==> config.mk <==
export PLATFORM = ihp-sg13g2
export DESIGN_NAME = rr_arbiter8
export DESIGN_NICKNAME = d
export VERILOG_FILES = /design/src/rtl/arb_pkg.sv /design/src/rtl/rr_pick.sv /design/src/rtl/rr_arbiter8.sv
export SDC_FILE = /design/constraint.sdc
export NUM_CORES = 1
export LEC_CHECK = 0
export BUFFER_PORTS_ARGS = -buffer_cell sg13g2_buf_4
export CORE_ASPECT_RATIO = 0.7
export CORE_MARGIN = 20
export CORE_UTILIZATION = 60
export DETAILED_ROUTE_END_ITERATION = 7
export PLACE_DENSITY = 0.77
export SLEW_MARGIN = 10
export SYNTH_ARGS = -nofsm -noshare
export SYNTH_HDL_FRONTEND = slang
export SYNTH_SLANG_ARGS = --single-unit
==> constraint.sdc <==
create_clock -name clk -period 3.2 [get_ports clk]
set_input_delay 0.64 -clock clk [delete_from_list [all_inputs] [get_ports clk]]
set_output_delay 0.64 -clock clk [all_outputs]
set_load 0.01 [all_outputs]
==> src/rtl/arb_pkg.sv <==
// Shared types and helpers for the round-robin arbiter.
//   state_e  : arbiter FSM states
//   *_DEF    : default sizing of the 8-requester configuration
//   onehot() : index -> one-hot vector, bit i set for index i
package arb_pkg;

    typedef enum logic {
        IDLE  = 1'b0,
        GRANT = 1'b1
    } state_e;

    localparam int N_REQ_DEF    = 8;
    localparam int IDX_W_DEF    = 3;
    localparam int MAX_HOLD_DEF = 16;

    function automatic logic [N_REQ_DEF-1:0] onehot(input logic [IDX_W_DEF-1:0] idx);
        logic [N_REQ_DEF-1:0] v;
        v      = '0;
        v[idx] = 1'b1;
        return v;
    endfunction

endpackage

==> src/rtl/rr_pick.sv <==
// Combinational round-robin pick.
//   req  : request vector
//   last : index of the previous owner; the search starts at last+1
//   any  : at least one request is set
//   pick : first set request found scanning circularly from last+1
module rr_pick #(
    parameter int N_REQ = 8,
    parameter int IDX_W = 3
) (
    input  logic [N_REQ-1:0] req,
    input  logic [IDX_W-1:0] last,
    output logic             any,
    output logic [IDX_W-1:0] pick
);

    int start;
    int src;

    assign any = |req;

    // Scan the rotated vector from its highest offset down to offset 0 so
    // the lowest rotated offset (nearest to last+1) is the one that sticks;
    // un-rotating is just (start + offset) mod N_REQ.
    always_comb begin
        start = (int'(last) >= N_REQ - 1) ? 0 : int'(last) + 1;
        src   = 0;
        pick  = '0;
        for (int k = N_REQ - 1; k >= 0; k--) begin
            src = (start + k) % N_REQ;
            if (req[IDX_W'(src)]) pick = IDX_W'(src);
        end
    end

endmodule

==> src/rtl/rr_arbiter8.sv <==
// Round-robin arbiter sharing one downstream resource among N_REQ requesters.
//   clk, rst_n : clock, asynchronous active-low reset
//   req        : level-sensitive request vector
//   done       : owner finished (only looked at while a grant is active)
//   gnt        : registered one-hot grant
//   gnt_idx    : registered binary index of the grant (bit i -> code i)
//   gnt_valid  : a grant is active
//   timeout    : one-cycle pulse after a grant is revoked by MAX_HOLD
// A grant is released on done, on the owner dropping its request, or when it
// has been held MAX_HOLD cycles. Every release is followed by exactly one
// idle cycle before the next grant.
module rr_arbiter8
    import arb_pkg::*;
#(
    parameter int N_REQ    = N_REQ_DEF,
    parameter int IDX_W    = IDX_W_DEF,
    parameter int MAX_HOLD = MAX_HOLD_DEF,
    parameter int CNT_W    = 5
) (
    input  logic             clk,
    input  logic             rst_n,
    input  logic [N_REQ-1:0] req,
    input  logic             done,
    output logic [N_REQ-1:0] gnt,
    output logic [IDX_W-1:0] gnt_idx,
    output logic             gnt_valid,
    output logic             timeout
);

    localparam bit               TO_EN     = (MAX_HOLD != 0);
    // With the timeout disabled the counter simply parks at all-ones.
    localparam logic [CNT_W-1:0] HOLD_LAST = TO_EN ? CNT_W'(MAX_HOLD - 1) : '1;

    state_e           state_q, state_d;
    logic [N_REQ-1:0] gnt_q, gnt_d;
    logic [IDX_W-1:0] gnt_idx_q, gnt_idx_d;
    logic             gnt_valid_q, gnt_valid_d;
    logic             timeout_q, timeout_d;
    logic [CNT_W-1:0] hold_cnt_q, hold_cnt_d;
    logic [IDX_W-1:0] last_q, last_d;

    logic             any;
    logic [IDX_W-1:0] pick;
    logic             owner_req;
    logic             hold_hit;

    rr_pick #(
        .N_REQ (N_REQ),
        .IDX_W (IDX_W)
    ) u_pick (
        .req  (req),
        .last (last_q),
        .any  (any),
        .pick (pick)
    );

    assign owner_req = req[gnt_idx_q];
    assign hold_hit  = TO_EN && (hold_cnt_q == HOLD_LAST);

    always_comb begin
        state_d     = state_q;
        gnt_d       = gnt_q;
        gnt_idx_d   = gnt_idx_q;
        gnt_valid_d = gnt_valid_q;
        timeout_d   = 1'b0;
        hold_cnt_d  = hold_cnt_q;
        last_d      = last_q;

        case (state_q)
            IDLE: begin
                if (any) begin
                    state_d     = GRANT;
                    gnt_d       = N_REQ'(onehot(IDX_W_DEF'(pick)));
                    gnt_idx_d   = pick;
                    gnt_valid_d = 1'b1;
                    hold_cnt_d  = '0;
                end
            end
            GRANT: begin
                if (done || !owner_req || hold_hit) begin
                    state_d     = IDLE;
                    gnt_d       = '0;
                    gnt_valid_d = 1'b0;
                    hold_cnt_d  = '0;
                    last_d      = gnt_idx_q;
                    // Only a pure hold-limit release reports a timeout;
                    // done and a dropped request take precedence.
                    timeout_d   = hold_hit && !done && owner_req;
                end else if (hold_cnt_q != HOLD_LAST) begin
                    hold_cnt_d = hold_cnt_q + CNT_W'(1);
                end
            end
            default: state_d = IDLE;
        endcase
    end

    always_ff @(posedge clk or negedge rst_n) begin
        if (!rst_n) begin
            state_q     <= IDLE;
            gnt_q       <= '0;
            gnt_idx_q   <= '0;
            gnt_valid_q <= 1'b0;
            timeout_q   <= 1'b0;
            hold_cnt_q  <= '0;
            last_q      <= IDX_W'(N_REQ - 1);
        end else begin
            state_q     <= state_d;
            gnt_q       <= gnt_d;
            gnt_idx_q   <= gnt_idx_d;
            gnt_valid_q <= gnt_valid_d;
            timeout_q   <= timeout_d;
            hold_cnt_q  <= hold_cnt_d;
            last_q      <= last_d;
        end
    end

    assign gnt       = gnt_q;
    assign gnt_idx   = gnt_idx_q;
    assign gnt_valid = gnt_valid_q;
    assign timeout   = timeout_q;

endmodule
======== After elaboration in Yosys (flattened, before gate mapping) ========
Index checks and enable logic that the tools add are counted.
storage, ports and cells
  bits in registers ....................... 22
  output and inout bits ................... 13
  input bits .............................. 11
operators by class
  bitwise operators ....................... 1
  equal/unequal tests ..................... 5
  reduce and logical (&&, ||, !) cells .... 12
  $add $sub $neg .......................... 9
  order comparisons ....................... 12
  mux-type cells .......................... 52
operators with widths
  cell                                                                    number
  3-bit by 5-bit < comparator with 1-bit output (second input constant)   8
  1-bit binary-select mux with 3-bit select                               9
  3-bit two-way mux                                                       9
  1-bit two-way mux                                                       24
  8-bit two-way mux                                                       2
  8-bit case mux with 2 select lines                                      1
  5-bit two-way mux                                                       3
  3-bit adder (second input constant)                                     4
  5-bit case mux with 2 select lines                                      1
  3-bit by 4-bit < comparator with 1-bit output (second input constant)   2
  2-bit AND reduction                                                     4
  8-bit OR reduction                                                      1
  3-bit by 1-bit adder with 3-bit output (second input constant)          2
  3-bit by 2-bit adder with 3-bit output (second input constant)          2
  5-bit by 1-bit adder with 5-bit output (second input constant)          1
  5-bit by 4-bit == test with 1-bit output (second input constant)        1
  5-bit by 4-bit != test with 1-bit output (second input constant)        1
  1-bit case mux with 2 select lines                                      2
  1-bit demux with 3-bit select                                           1
  3-bit by 1-bit >= comparator with 1-bit output (second input constant)  1
  3-bit >= comparator (second input constant)                             1
  1-bit logical AND                                                       3
  3-bit by 1-bit != test with 1-bit output (second input constant)        1
  1-bit zero test                                                         2
  other kinds (4)                                                         5

======== Depth between registers and ports, before layout ========
Gate-level depths: netlist of the first run.
  depth in word-level cells ............... 20
  gate-level depth with buffers ........... 10

======== Cells and area by module ========
From an unflattened synthesis of the first run, not the netlist that was laid out.
second synthesis, totals
  cells, all modules ...................... 239
  area, all modules ....................... 3543.2 sq um
by module, submodules not included
  module       area each (sq um)  cells an instance  instances
  rr_arbiter8  1959.5             106                1
  rr_pick      1583.7             133                1

======== Least setup slack after synthesis of the first run ========
OpenSTA, ideal clock, no wires.
  path type ............................... input port to flip-flop
  from .................................... input req[0]
  to ...................................... register gnt_q[2] (netlist: gnt[2])
  library setup time ...................... 0.117 ns
  path buffers ............................ 1
  data required time ...................... 3.083 ns
  cell stages on the path ................. 8
  arrival time ............................ 1.779 ns
  path slack .............................. 1.304 ns
  cell sequence ........................... buf_2 mux4_1 nor2_2 a21oi_2 or3_1 or3_1 a221oi_1 a21o_1
on the way
  word-level cells in the longest chain between the ends .. 17
ends and longest elaborated chain
  item                                                                                                                                          RTL line            source
  start, declared                                                                                                                               rr_arbiter8.sv:22   input logic [N_REQ-1:0] req,
  1-bit binary-select mux with 3-bit select                                                                                                     rr_pick.sv:30       if (req[IDX_W'(src)]) pick = IDX_W'(src);
  1-bit two-way mux (implied by the code) (2 in a row)                                                                                          rr_pick.sv:30
  3-bit two-way mux (8 in a row)                                                                                                                rr_pick.sv:30
  3-bit by 4-bit < comparator with 1-bit output (implied by the code) / 3-bit by 1-bit >= comparator with 1-bit output (equally long branches)  arb_pkg.sv:19       v[idx] = 1'b1;
  1-bit logical AND (implied by the code)                                                                                                       arb_pkg.sv:19
  1-bit two-way mux (implied by the code)                                                                                                       arb_pkg.sv:19
  1-bit demux with 3-bit select                                                                                                                 arb_pkg.sv:19
  8-bit two-way mux                                                                                                                             rr_arbiter8.sv:71   if (any) begin
  8-bit case mux with 2 select lines                                                                                                            rr_arbiter8.sv:69   case (state_q)
  end signal, assigned                                                                                                                          rr_arbiter8.sv:108  gnt_q <= gnt_d;
  end, declared                                                                                                                                 rr_arbiter8.sv:35   logic [N_REQ-1:0] gnt_q, gnt_d;
Parallel ways exist; a longest one is shown, timed or not. The select of a mux whose other input is x is not followed.
A chain may end at the register's enable or synchronous reset.

======== Worst setup path after layout of the first run ========
  from .................................... register last_q[2]
  to ...................................... register gnt_q[2] (netlist: gnt[2])
on the way
  word-level cells in the longest chain between the ends .. 20
ends and longest elaborated chain
  item                                                                                                                                          RTL line            source
  start, declared                                                                                                                               rr_arbiter8.sv:40   logic [IDX_W-1:0] last_q, last_d;
  start signal, assigned                                                                                                                        rr_arbiter8.sv:105  last_q <= IDX_W'(N_REQ - 1);
  start signal, assigned                                                                                                                        rr_arbiter8.sv:113  last_q <= last_d;
  3-bit by 1-bit adder with 3-bit output / 3-bit >= comparator (equally long branches)                                                          rr_pick.sv:25       start = (int'(last) >= N_REQ - 1) ? 0 : int'(last) + 1;
  3-bit two-way mux (*)                                                                                                                         rr_pick.sv:25
  3-bit by 1-bit adder with 3-bit output                                                                                                        rr_pick.sv:29       src = (start + k) % N_REQ;
  1-bit binary-select mux with 3-bit select                                                                                                     rr_pick.sv:30
  1-bit two-way mux (implied by the code) (2 in a row)                                                                                          rr_pick.sv:30
  3-bit two-way mux (7 in a row)                                                                                                                rr_pick.sv:30
  3-bit two-way mux (*)                                                                                                                         rr_pick.sv:30
  3-bit by 4-bit < comparator with 1-bit output (implied by the code) / 3-bit by 1-bit >= comparator with 1-bit output (equally long branches)  arb_pkg.sv:19
  1-bit logical AND (implied by the code)                                                                                                       arb_pkg.sv:19
  1-bit two-way mux (implied by the code)                                                                                                       arb_pkg.sv:19
  1-bit demux with 3-bit select (*)                                                                                                             arb_pkg.sv:19
  8-bit two-way mux (*)                                                                                                                         rr_arbiter8.sv:71
  8-bit case mux with 2 select lines (*)                                                                                                        rr_arbiter8.sv:69
Mark *: on every way between the ends. The rest lies on a longest branch, timed or not. The select of a mux whose other input is x is not followed.

==> key figures, run 1 <==
Status
  • Status: complete, no violations

STA
  • Final critical-path required period: 2.137 ns
  • Setup violations, final: 0
  • Post-route clock skew: 0.004903 ns
  • Top achievable clock speed: 468.0 MHz
  • Unrepaired setup endpoints after global routing: false
  • Worst slew margin relative to its limit: 0.8891
  • Share of the clock period used by the worst path after layout: 0.6678
  • Max-fanout violation count: 0
  • Hold violation total from the final report: 0
  • Aggregate negative setup slack: 0 ns
  • Final worst hold slack: 0.2843 ns
  • Slew of the pin with the lowest slew margin: 0.2780 ns
  • Slew Viols, Final: 0

Clock network
  • Number of CTS-inserted buffers: 5
  • Clk buf depth: 2
  • Number of sinks on the clock net: 22
  • Register clock-pin slew on the reported worst setup and hold paths: 0.04 ns
  • Clock Latency Late Sink: 0.19 ns
  • CTS tree: built
  • Total of cells resized after clock tree synthesis: 0
  • Root cell of the clock tree: buf_4
  • Total setup buffers inserted after CTS: 0
  • Clock H-tree levels: 2
  • Number of buffers inserted for hold repair after clock tree synthesis: 0

Synth
  • Average cell area after synthesis: 13.80 sq um
  • Synthesized area: 4072 sq um
  • Synthesis Warnings: 1
  • Count of unique library cells instantiated by Yosys: 32
  • Post-synth net total: 306
  • Post-synth top flop: dfrbpq_1
  • Sequential element share of the synthesized area: 0.2647
  • Post-synthesis sequential element count: 22
  • Cells after Synth: 295

Cells and area
  • Multi-input gate area: 2640 sq um
  • Count of fill cells added during filler insertion: 338
  • Layout Area Growth over Synthesis: 9.269%
  • Seq. cell area: 1078 sq um
  • Ratio of cells with drive above 1 in the final layout: 0.09668
  • Final nets: 342
  • Number of inserted diodes: 0
  • Final standard cell area without fillers: 4449 sq um
  • Share of the core filled with cells: 0.7070

Power and ir drop
  • Peak supply drop: 0.004202 V
  • Overall power after layout: 1.759 mW
  • LEAKAGE: 134.4 nW
  • Ratio of total power to cell area: 395.5 nW/um^2

Worst setup path
  • Kind of end point of the critical path: flop
  • Signal arrival time at the worst endpoint: 2.21 ns
  • CP Data Required Time: 3.28 ns
  • Largest fanout on the critical path: 8
  • CP Class: flop to flop
  • Kind of start point of the critical path: flop

Job
  • Max-cap violation count: 0

Drt
  • Remaining antenna violation count after routing: 0
  • First-pass iteration count of the detailed router: 4
  • Routed length on Metal3: 4367 um
  • DR iter-0 viols: 137
  • Routed wire length: 8338 um
  • Number of vias per cell after detailed routing: 6.734
  • Metal2 wire length: 3726 um
  • Amount of wire on Metal4 after detailed routing: 244 um
  • Post-detailed-route DRC marker count: 0
  • Wirelength per Cell: 25.19 um
  • Top layer used by detailed routing: Metal4
  • Via Count: 2229

Hold path
  • Tightest Hold Check Type: flop to flop

Die
  • Floorplan row count: 17
  • Initial cell density of the core: 0.6471
  • Tap Cells: 0
  • Boundary pin count: 24
  • Placeable core region: 6292 sq um
  • Vert. Die Dim: 108.9 um
  • Total Die Area: 15080 sq um
  • Die extent in x: 138.5 um

Global route
  • Antenna violations before repair: 0
  • All-layer global routing usage: 0.07793
  • Number of global-route vias before repair: 2310
  • Wire length of the first global-routing pass: 14040 um
  • Maximum number of pins on one net before global-route repair: 9
  • Remaining global-route overflow: 0

Placed design
  • RePlAce Congestion: 0.5403
  • Port-buffer cells: 23
  • Hpwl dp: 6617 um
  • Standard cell area after detailed placement: 4365 sq um
-- per-stage QoR --
stage                     worst slack (ns)  std cells
after global placement               1.065        324
after detailed placement             1.011        324
after floorplan                      1.304        295
after CTS                            1.111        331
after global routing                0.9080        331
final                                1.063        331
-- path summary, 6_finish.rpt --
check	depth (start not counted)	from	slack, ns	end
worst max-delay path	10	last_q[2]	1.06	gnt[2]
worst min-delay path	1	hold_cnt_q[4]	0.28	hold_cnt_q[4]
worst max register to register	10	last_q[2]	1.06	gnt[2]
worst min register to register	1	hold_cnt_q[4]	0.28	hold_cnt_q[4]
max in group asynchronous	3	rst_n	1.99	gnt_valid
min in group asynchronous	1	rst_n	0.66	gnt[6]
-- registers in the layout, summed over array words and instances, names as in the netlist --
signal      count
hold_cnt_q      5
last_q          3
state_q         1
timeout         1
gnt_valid       1
gnt_idx         3
gnt             8
-- cells in the mapped netlist (2+ instances only) --
cell | n | area, sq um
or4_1 | 3 | 43.55
nor2_1 | 26 | 188.7
nand2b_1 | 12 | 108.9
buf_1 | 14 | 101.6
or3_1 | 4 | 50.80
mux4_1 | 10 | 381.0
mux2_1 | 13 | 235.9
inv_1 | 15 | 81.65
nand4_1 | 6 | 65.32
a21oi_2 | 2 | 29.03
nor2b_1 | 11 | 99.79
a22oi_1 | 7 | 75.94
or2_1 | 3 | 27.22
buf_2 | 8 | 72.58
dfrbpq_1 | 22 | 1078
o21ai_1 | 29 | 263.1
nand3_1 | 4 | 36.29
nor4_1 | 4 | 43.55
a21oi_1 | 20 | 181.4
and3_1 | 5 | 63.50
a21o_1 | 15 | 190.5
nand2_1 | 23 | 166.9
buf_4 | 2 | 29.03
and2_1 | 10 | 90.72
nand3b_1 | 3 | 38.10
nor3_1 | 10 | 90.72
a221oi_1 | 9 | 130.6
-- kinds of logic after synthesis --
group                  synth area share
AO/OA/AOI/OAI                    0.2139
XOR/XNOR                       0.003565
buffers and inverters           0.08690
flip-flops                       0.2647
multiplexers                     0.1515
AND/OR/NAND/NOR                  0.2794
-- cell type report --
type                            count  share of cell area
Sequential cell                    22              0.2423
Timing Repair Buffer               55              0.1272
Inverter                           15             0.01835
Multi-Input combinational cell    232              0.5934
Clock buffer                        5             0.01631
Clock inverter                      2            0.002447
-- critical path, cell delays in order, from the launching register on --
cell and delay, ns:
dfrbpq_1 0.28, buf_1 0.22, buf_1 0.23, buf_1 0.20, nor2b_2 0.21, a22oi_1 0.10
a21oi_1 0.13, nor4_1 0.11, or3_1 0.19, a221oi_1 0.22, a21o_1 0.15
-- metal layers --
layer | vias to the layer above | global-route usage
Metal1 | 1155 | -
Metal2 | 1020 | 0.1747
Metal3 | 54 | 0.1406
Metal4 | 0 | 0
Metal5 | - | 0
-- placed cells by master, fill, tap and decap left out, types with 6 or more instances in the layout --
master / Yosys / final
o21ai_1: 29 / 29
and2_1: 10 / 10
nor3_1: 10 / 10
nor2_1: 26 / 26
buf_1: 14 / 32
nand2b_1: 12 / 12
nand4_1: 6 / 6
inv_1: 15 / 17
a221oi_1: 9 / 9
buf_4: 2 / 28
a21o_1: 15 / 15
mux2_1: 13 / 13
a21oi_1: 20 / 20
mux4_1: 10 / 10
a22oi_1: 7 / 7
dfrbpq_1: 22 / 22
nor2b_1: 11 / 11
nand2_1: 23 / 23
-- where the power goes --
| part | switching, mW | internal [mW] |
|---|---|---|
| combinational | 0.586 | 0.506 |
| clock | 0.0595 | 0.0594 |
| sequential | 0.0591 | 0.490 |
| total | 0.704 | 1.05 |
No activity file was read; power rests on OpenSTA's default activity.
==> inputs of run 2 (changes only) <==
Settings changed: CORE_UTILIZATION 60 to 55, PLACE_DENSITY 0.77 to 0.74.
Clock period 3.2 ns to 1.8 ns, I/O delays scaled along.
==> run 2 against run 1 <==
Net effect:
- critical path type unchanged
- routed wire length up 7.3%
- global-route usage increased by 0.081 points
- clock skew is 0.00057 ns higher
- sequential power up 76%
- hold slack got worse by 0.0041 ns
- utilization is 1.9 points lower
- largest cell class unchanged
==> key figures, run 2 (synthesis results as in run 1) <==
Status
  • Status: complete, no violations

Drt
  • Post-detailed-route DRC marker count: 0
  • Wirelength per Cell: 24.84 um
  • Amount of wire on Metal4 after detailed routing: 271 um
  • Remaining antenna violation count after routing: 0
  • Routed wire length: 8943 um
  • Via Count: 2420
  • DR iter-0 viols: 145
  • Number of vias per cell after detailed routing: 6.722
  • Routed length on Metal3: 4632 um
  • First-pass iteration count of the detailed router: 4
  • Metal2 wire length: 4038 um

Worst setup path
  • CP Data Required Time: 1.87 ns
  • Critical-path cell with the highest stage delay: or3_1
  • Worst setup slack for register-to-register paths: 0.10 ns
  • Cell chain of the critical path: buf_2, buf_2, mux2_1, o21ai_1, or3_1, a221oi_1, or3_1, a221oi_1, a21o_1
  • Largest fanout on the critical path: 8
  • Signal arrival time at the worst endpoint: 1.77 ns
  • Kind of start point of the critical path: flop
  • Reg2reg end: gnt[2]
  • Delay contributed by the slowest stage of the critical path: 0.22 ns
  • Kind of end point of the critical path: flop
  • Origin of the critical flop-to-flop path: last_q[2]
  • Worst Reg-to-Reg Cells: 9
  • CP Class: flop to flop

Global route
  • Remaining global-route overflow: 0
  • Antenna violations before repair: 0
  • Maximum number of pins on one net before global-route repair: 9
  • All-layer global routing usage: 0.07875
  • Wire length of the first global-routing pass: 14710 um
  • Number of global-route vias before repair: 2478

Placed design
  • Hpwl dp: 7182 um
  • Placed insts: 349
  • Port-buffer cells: 23
  • Standard cell area after detailed placement: 4638 sq um
  • Worst slack at placement: 0.003071 ns
  • RePlAce Congestion: 0.5237

Cells and area
  • Count of fill cells added during filler insertion: 361
  • Ratio of cells with drive above 1 in the final layout: 0.1472
  • Final std cells w/o fill: 360
  • Final nets: 371
  • Number of inserted diodes: 0
  • Layout Area Growth over Synthesis: 17.60%
  • Most frequent standard cell in the layout excluding fill and tap cells: buf_1
  • Number of flip-flops in the largest register: 8
  • Share of the core filled with cells: 0.6883
  • Final standard cell area without fillers: 4788 sq um
  • Most frequent cells in the layout: buf_1, buf_4, o21ai_1

Clock network
  • Number of CTS-inserted buffers: 5
  • Root cell of the clock tree: buf_4
  • Number of buffers inserted for hold repair after clock tree synthesis: 0
  • Number of sinks on the clock net: 22
  • Register clock-pin slew on the reported worst setup and hold paths: 0.05 ns
  • CTS tree: built
  • Clock Latency Late Sink: 0.19 ns
  • Clk buf depth: 2
  • Clock H-tree levels: 2

STA
  • Post-route clock skew: 0.005469 ns
  • Final critical-path required period: 1.700 ns
  • Share of the clock period used by the worst path after layout: 0.9443
  • Unrepaired setup endpoints after global routing: false
  • Hold violation total from the final report: 0
  • Worst slew margin relative to its limit: 0.8941
  • Max-fanout violation count: 0
  • Final worst hold slack: 0.2802 ns
  • Top achievable clock speed: 588.3 MHz
  • Aggregate negative setup slack: 0 ns
  • Slew Viols, Final: 0
  • Setup ws final: 0.1002 ns
  • Setup violations, final: 0
  • Slew of the pin with the lowest slew margin: 0.2656 ns

Hold path
  • Startpoint of the most critical hold path: hold_cnt_q[4]
  • Worst Hold Endpoint: hold_cnt_q[4]
  • WHS Path Cells: 1
  • Tightest Hold Check Type: flop to flop

Die
  • Vert. Die Dim: 112.0 um
  • Floorplan row count: 18
  • Die extent in x: 142.8 um
  • Placeable core region: 6956 sq um
  • Boundary pin count: 24
  • Tap Cells: 0
  • Total Die Area: 16000 sq um
  • Initial cell density of the core: 0.5853

Power and ir drop
  • LEAKAGE: 162.0 nW
  • Ratio of total power to cell area: 706.0 nW/um^2
  • Peak supply drop: 0.006264 V
  • Overall power after layout: 3.380 mW

Job
  • Max-cap violation count: 0
[run 2: cell count changes in the layout (fill, tap and decap cells not counted), moves of 3 or more]
cell	previous run	this run
buf_1	32	44
buf_2	0	10
buf_4	28	31
buf_8	0	4
[run 2: worst max-delay path by stage]
stage | slack, ns | cells after the start | to | start
finish | 0.10 | 9 | gnt[2] | last_q[2]
global route | 0.01 | 9 | gnt[0] | last_q[2]
CTS | 0.05 | 8 | gnt[6] | last_q[1]
detailed placement | 0.003 | 8 | gnt[6] | req[5]
global placement | 0.06 | 10 | gnt_idx[2] | req[3]
floorplan | 0.18 | 8 | gnt[2] | req[0]
[run 2: worst max-delay path, delay by kind of cell, from the launching register on]
| kind | cells | cell delay, ns |
|---|---|---|
| and+or+nand+nor | 2 | 0.34 |
| muxes | 1 | 0.18 |
| DFF | 1 | 0.18 |
| buffers and inverters | 2 | 0.27 |
| AOI/OAI and AO/OA | 4 | 0.61 |
[run 2: cell type report]
type / count / area [sq um] / share of cell area
Inverter: 15 / 81.65 / 0.01705
Clock buffer: 5 / 72.58 / 0.01516
Multi-Input combinational cell: 232 / 2662 / 0.5559
Sequential cell: 22 / 1080 / 0.2255
Timing Repair Buffer: 84 / 881.8 / 0.1842
Clock inverter: 2 / 10.89 / 0.002274
[run 2: routing by layer]
metal,up-vias,track usage,part of all wire
Metal1,1212,-,-
Metal2,1140,0.1698,0.45
Metal4,0,0.0002943,0.030
Metal5,-,0,0
Metal3,68,0.1468,0.52
[run 2: report_power, final]
part	internal, mW	total, mW	switching (mW)
Sequential	0.872	0.968	0.0961
Combinational	1.05	2.19	1.14
Clock	0.106	0.219	0.113
[run 2: what timing repair did]
action	4_1_cts	5_1_grt
endpoints found under the setup margin	0	9
setup buffers	0	4
resized for setup	0	9
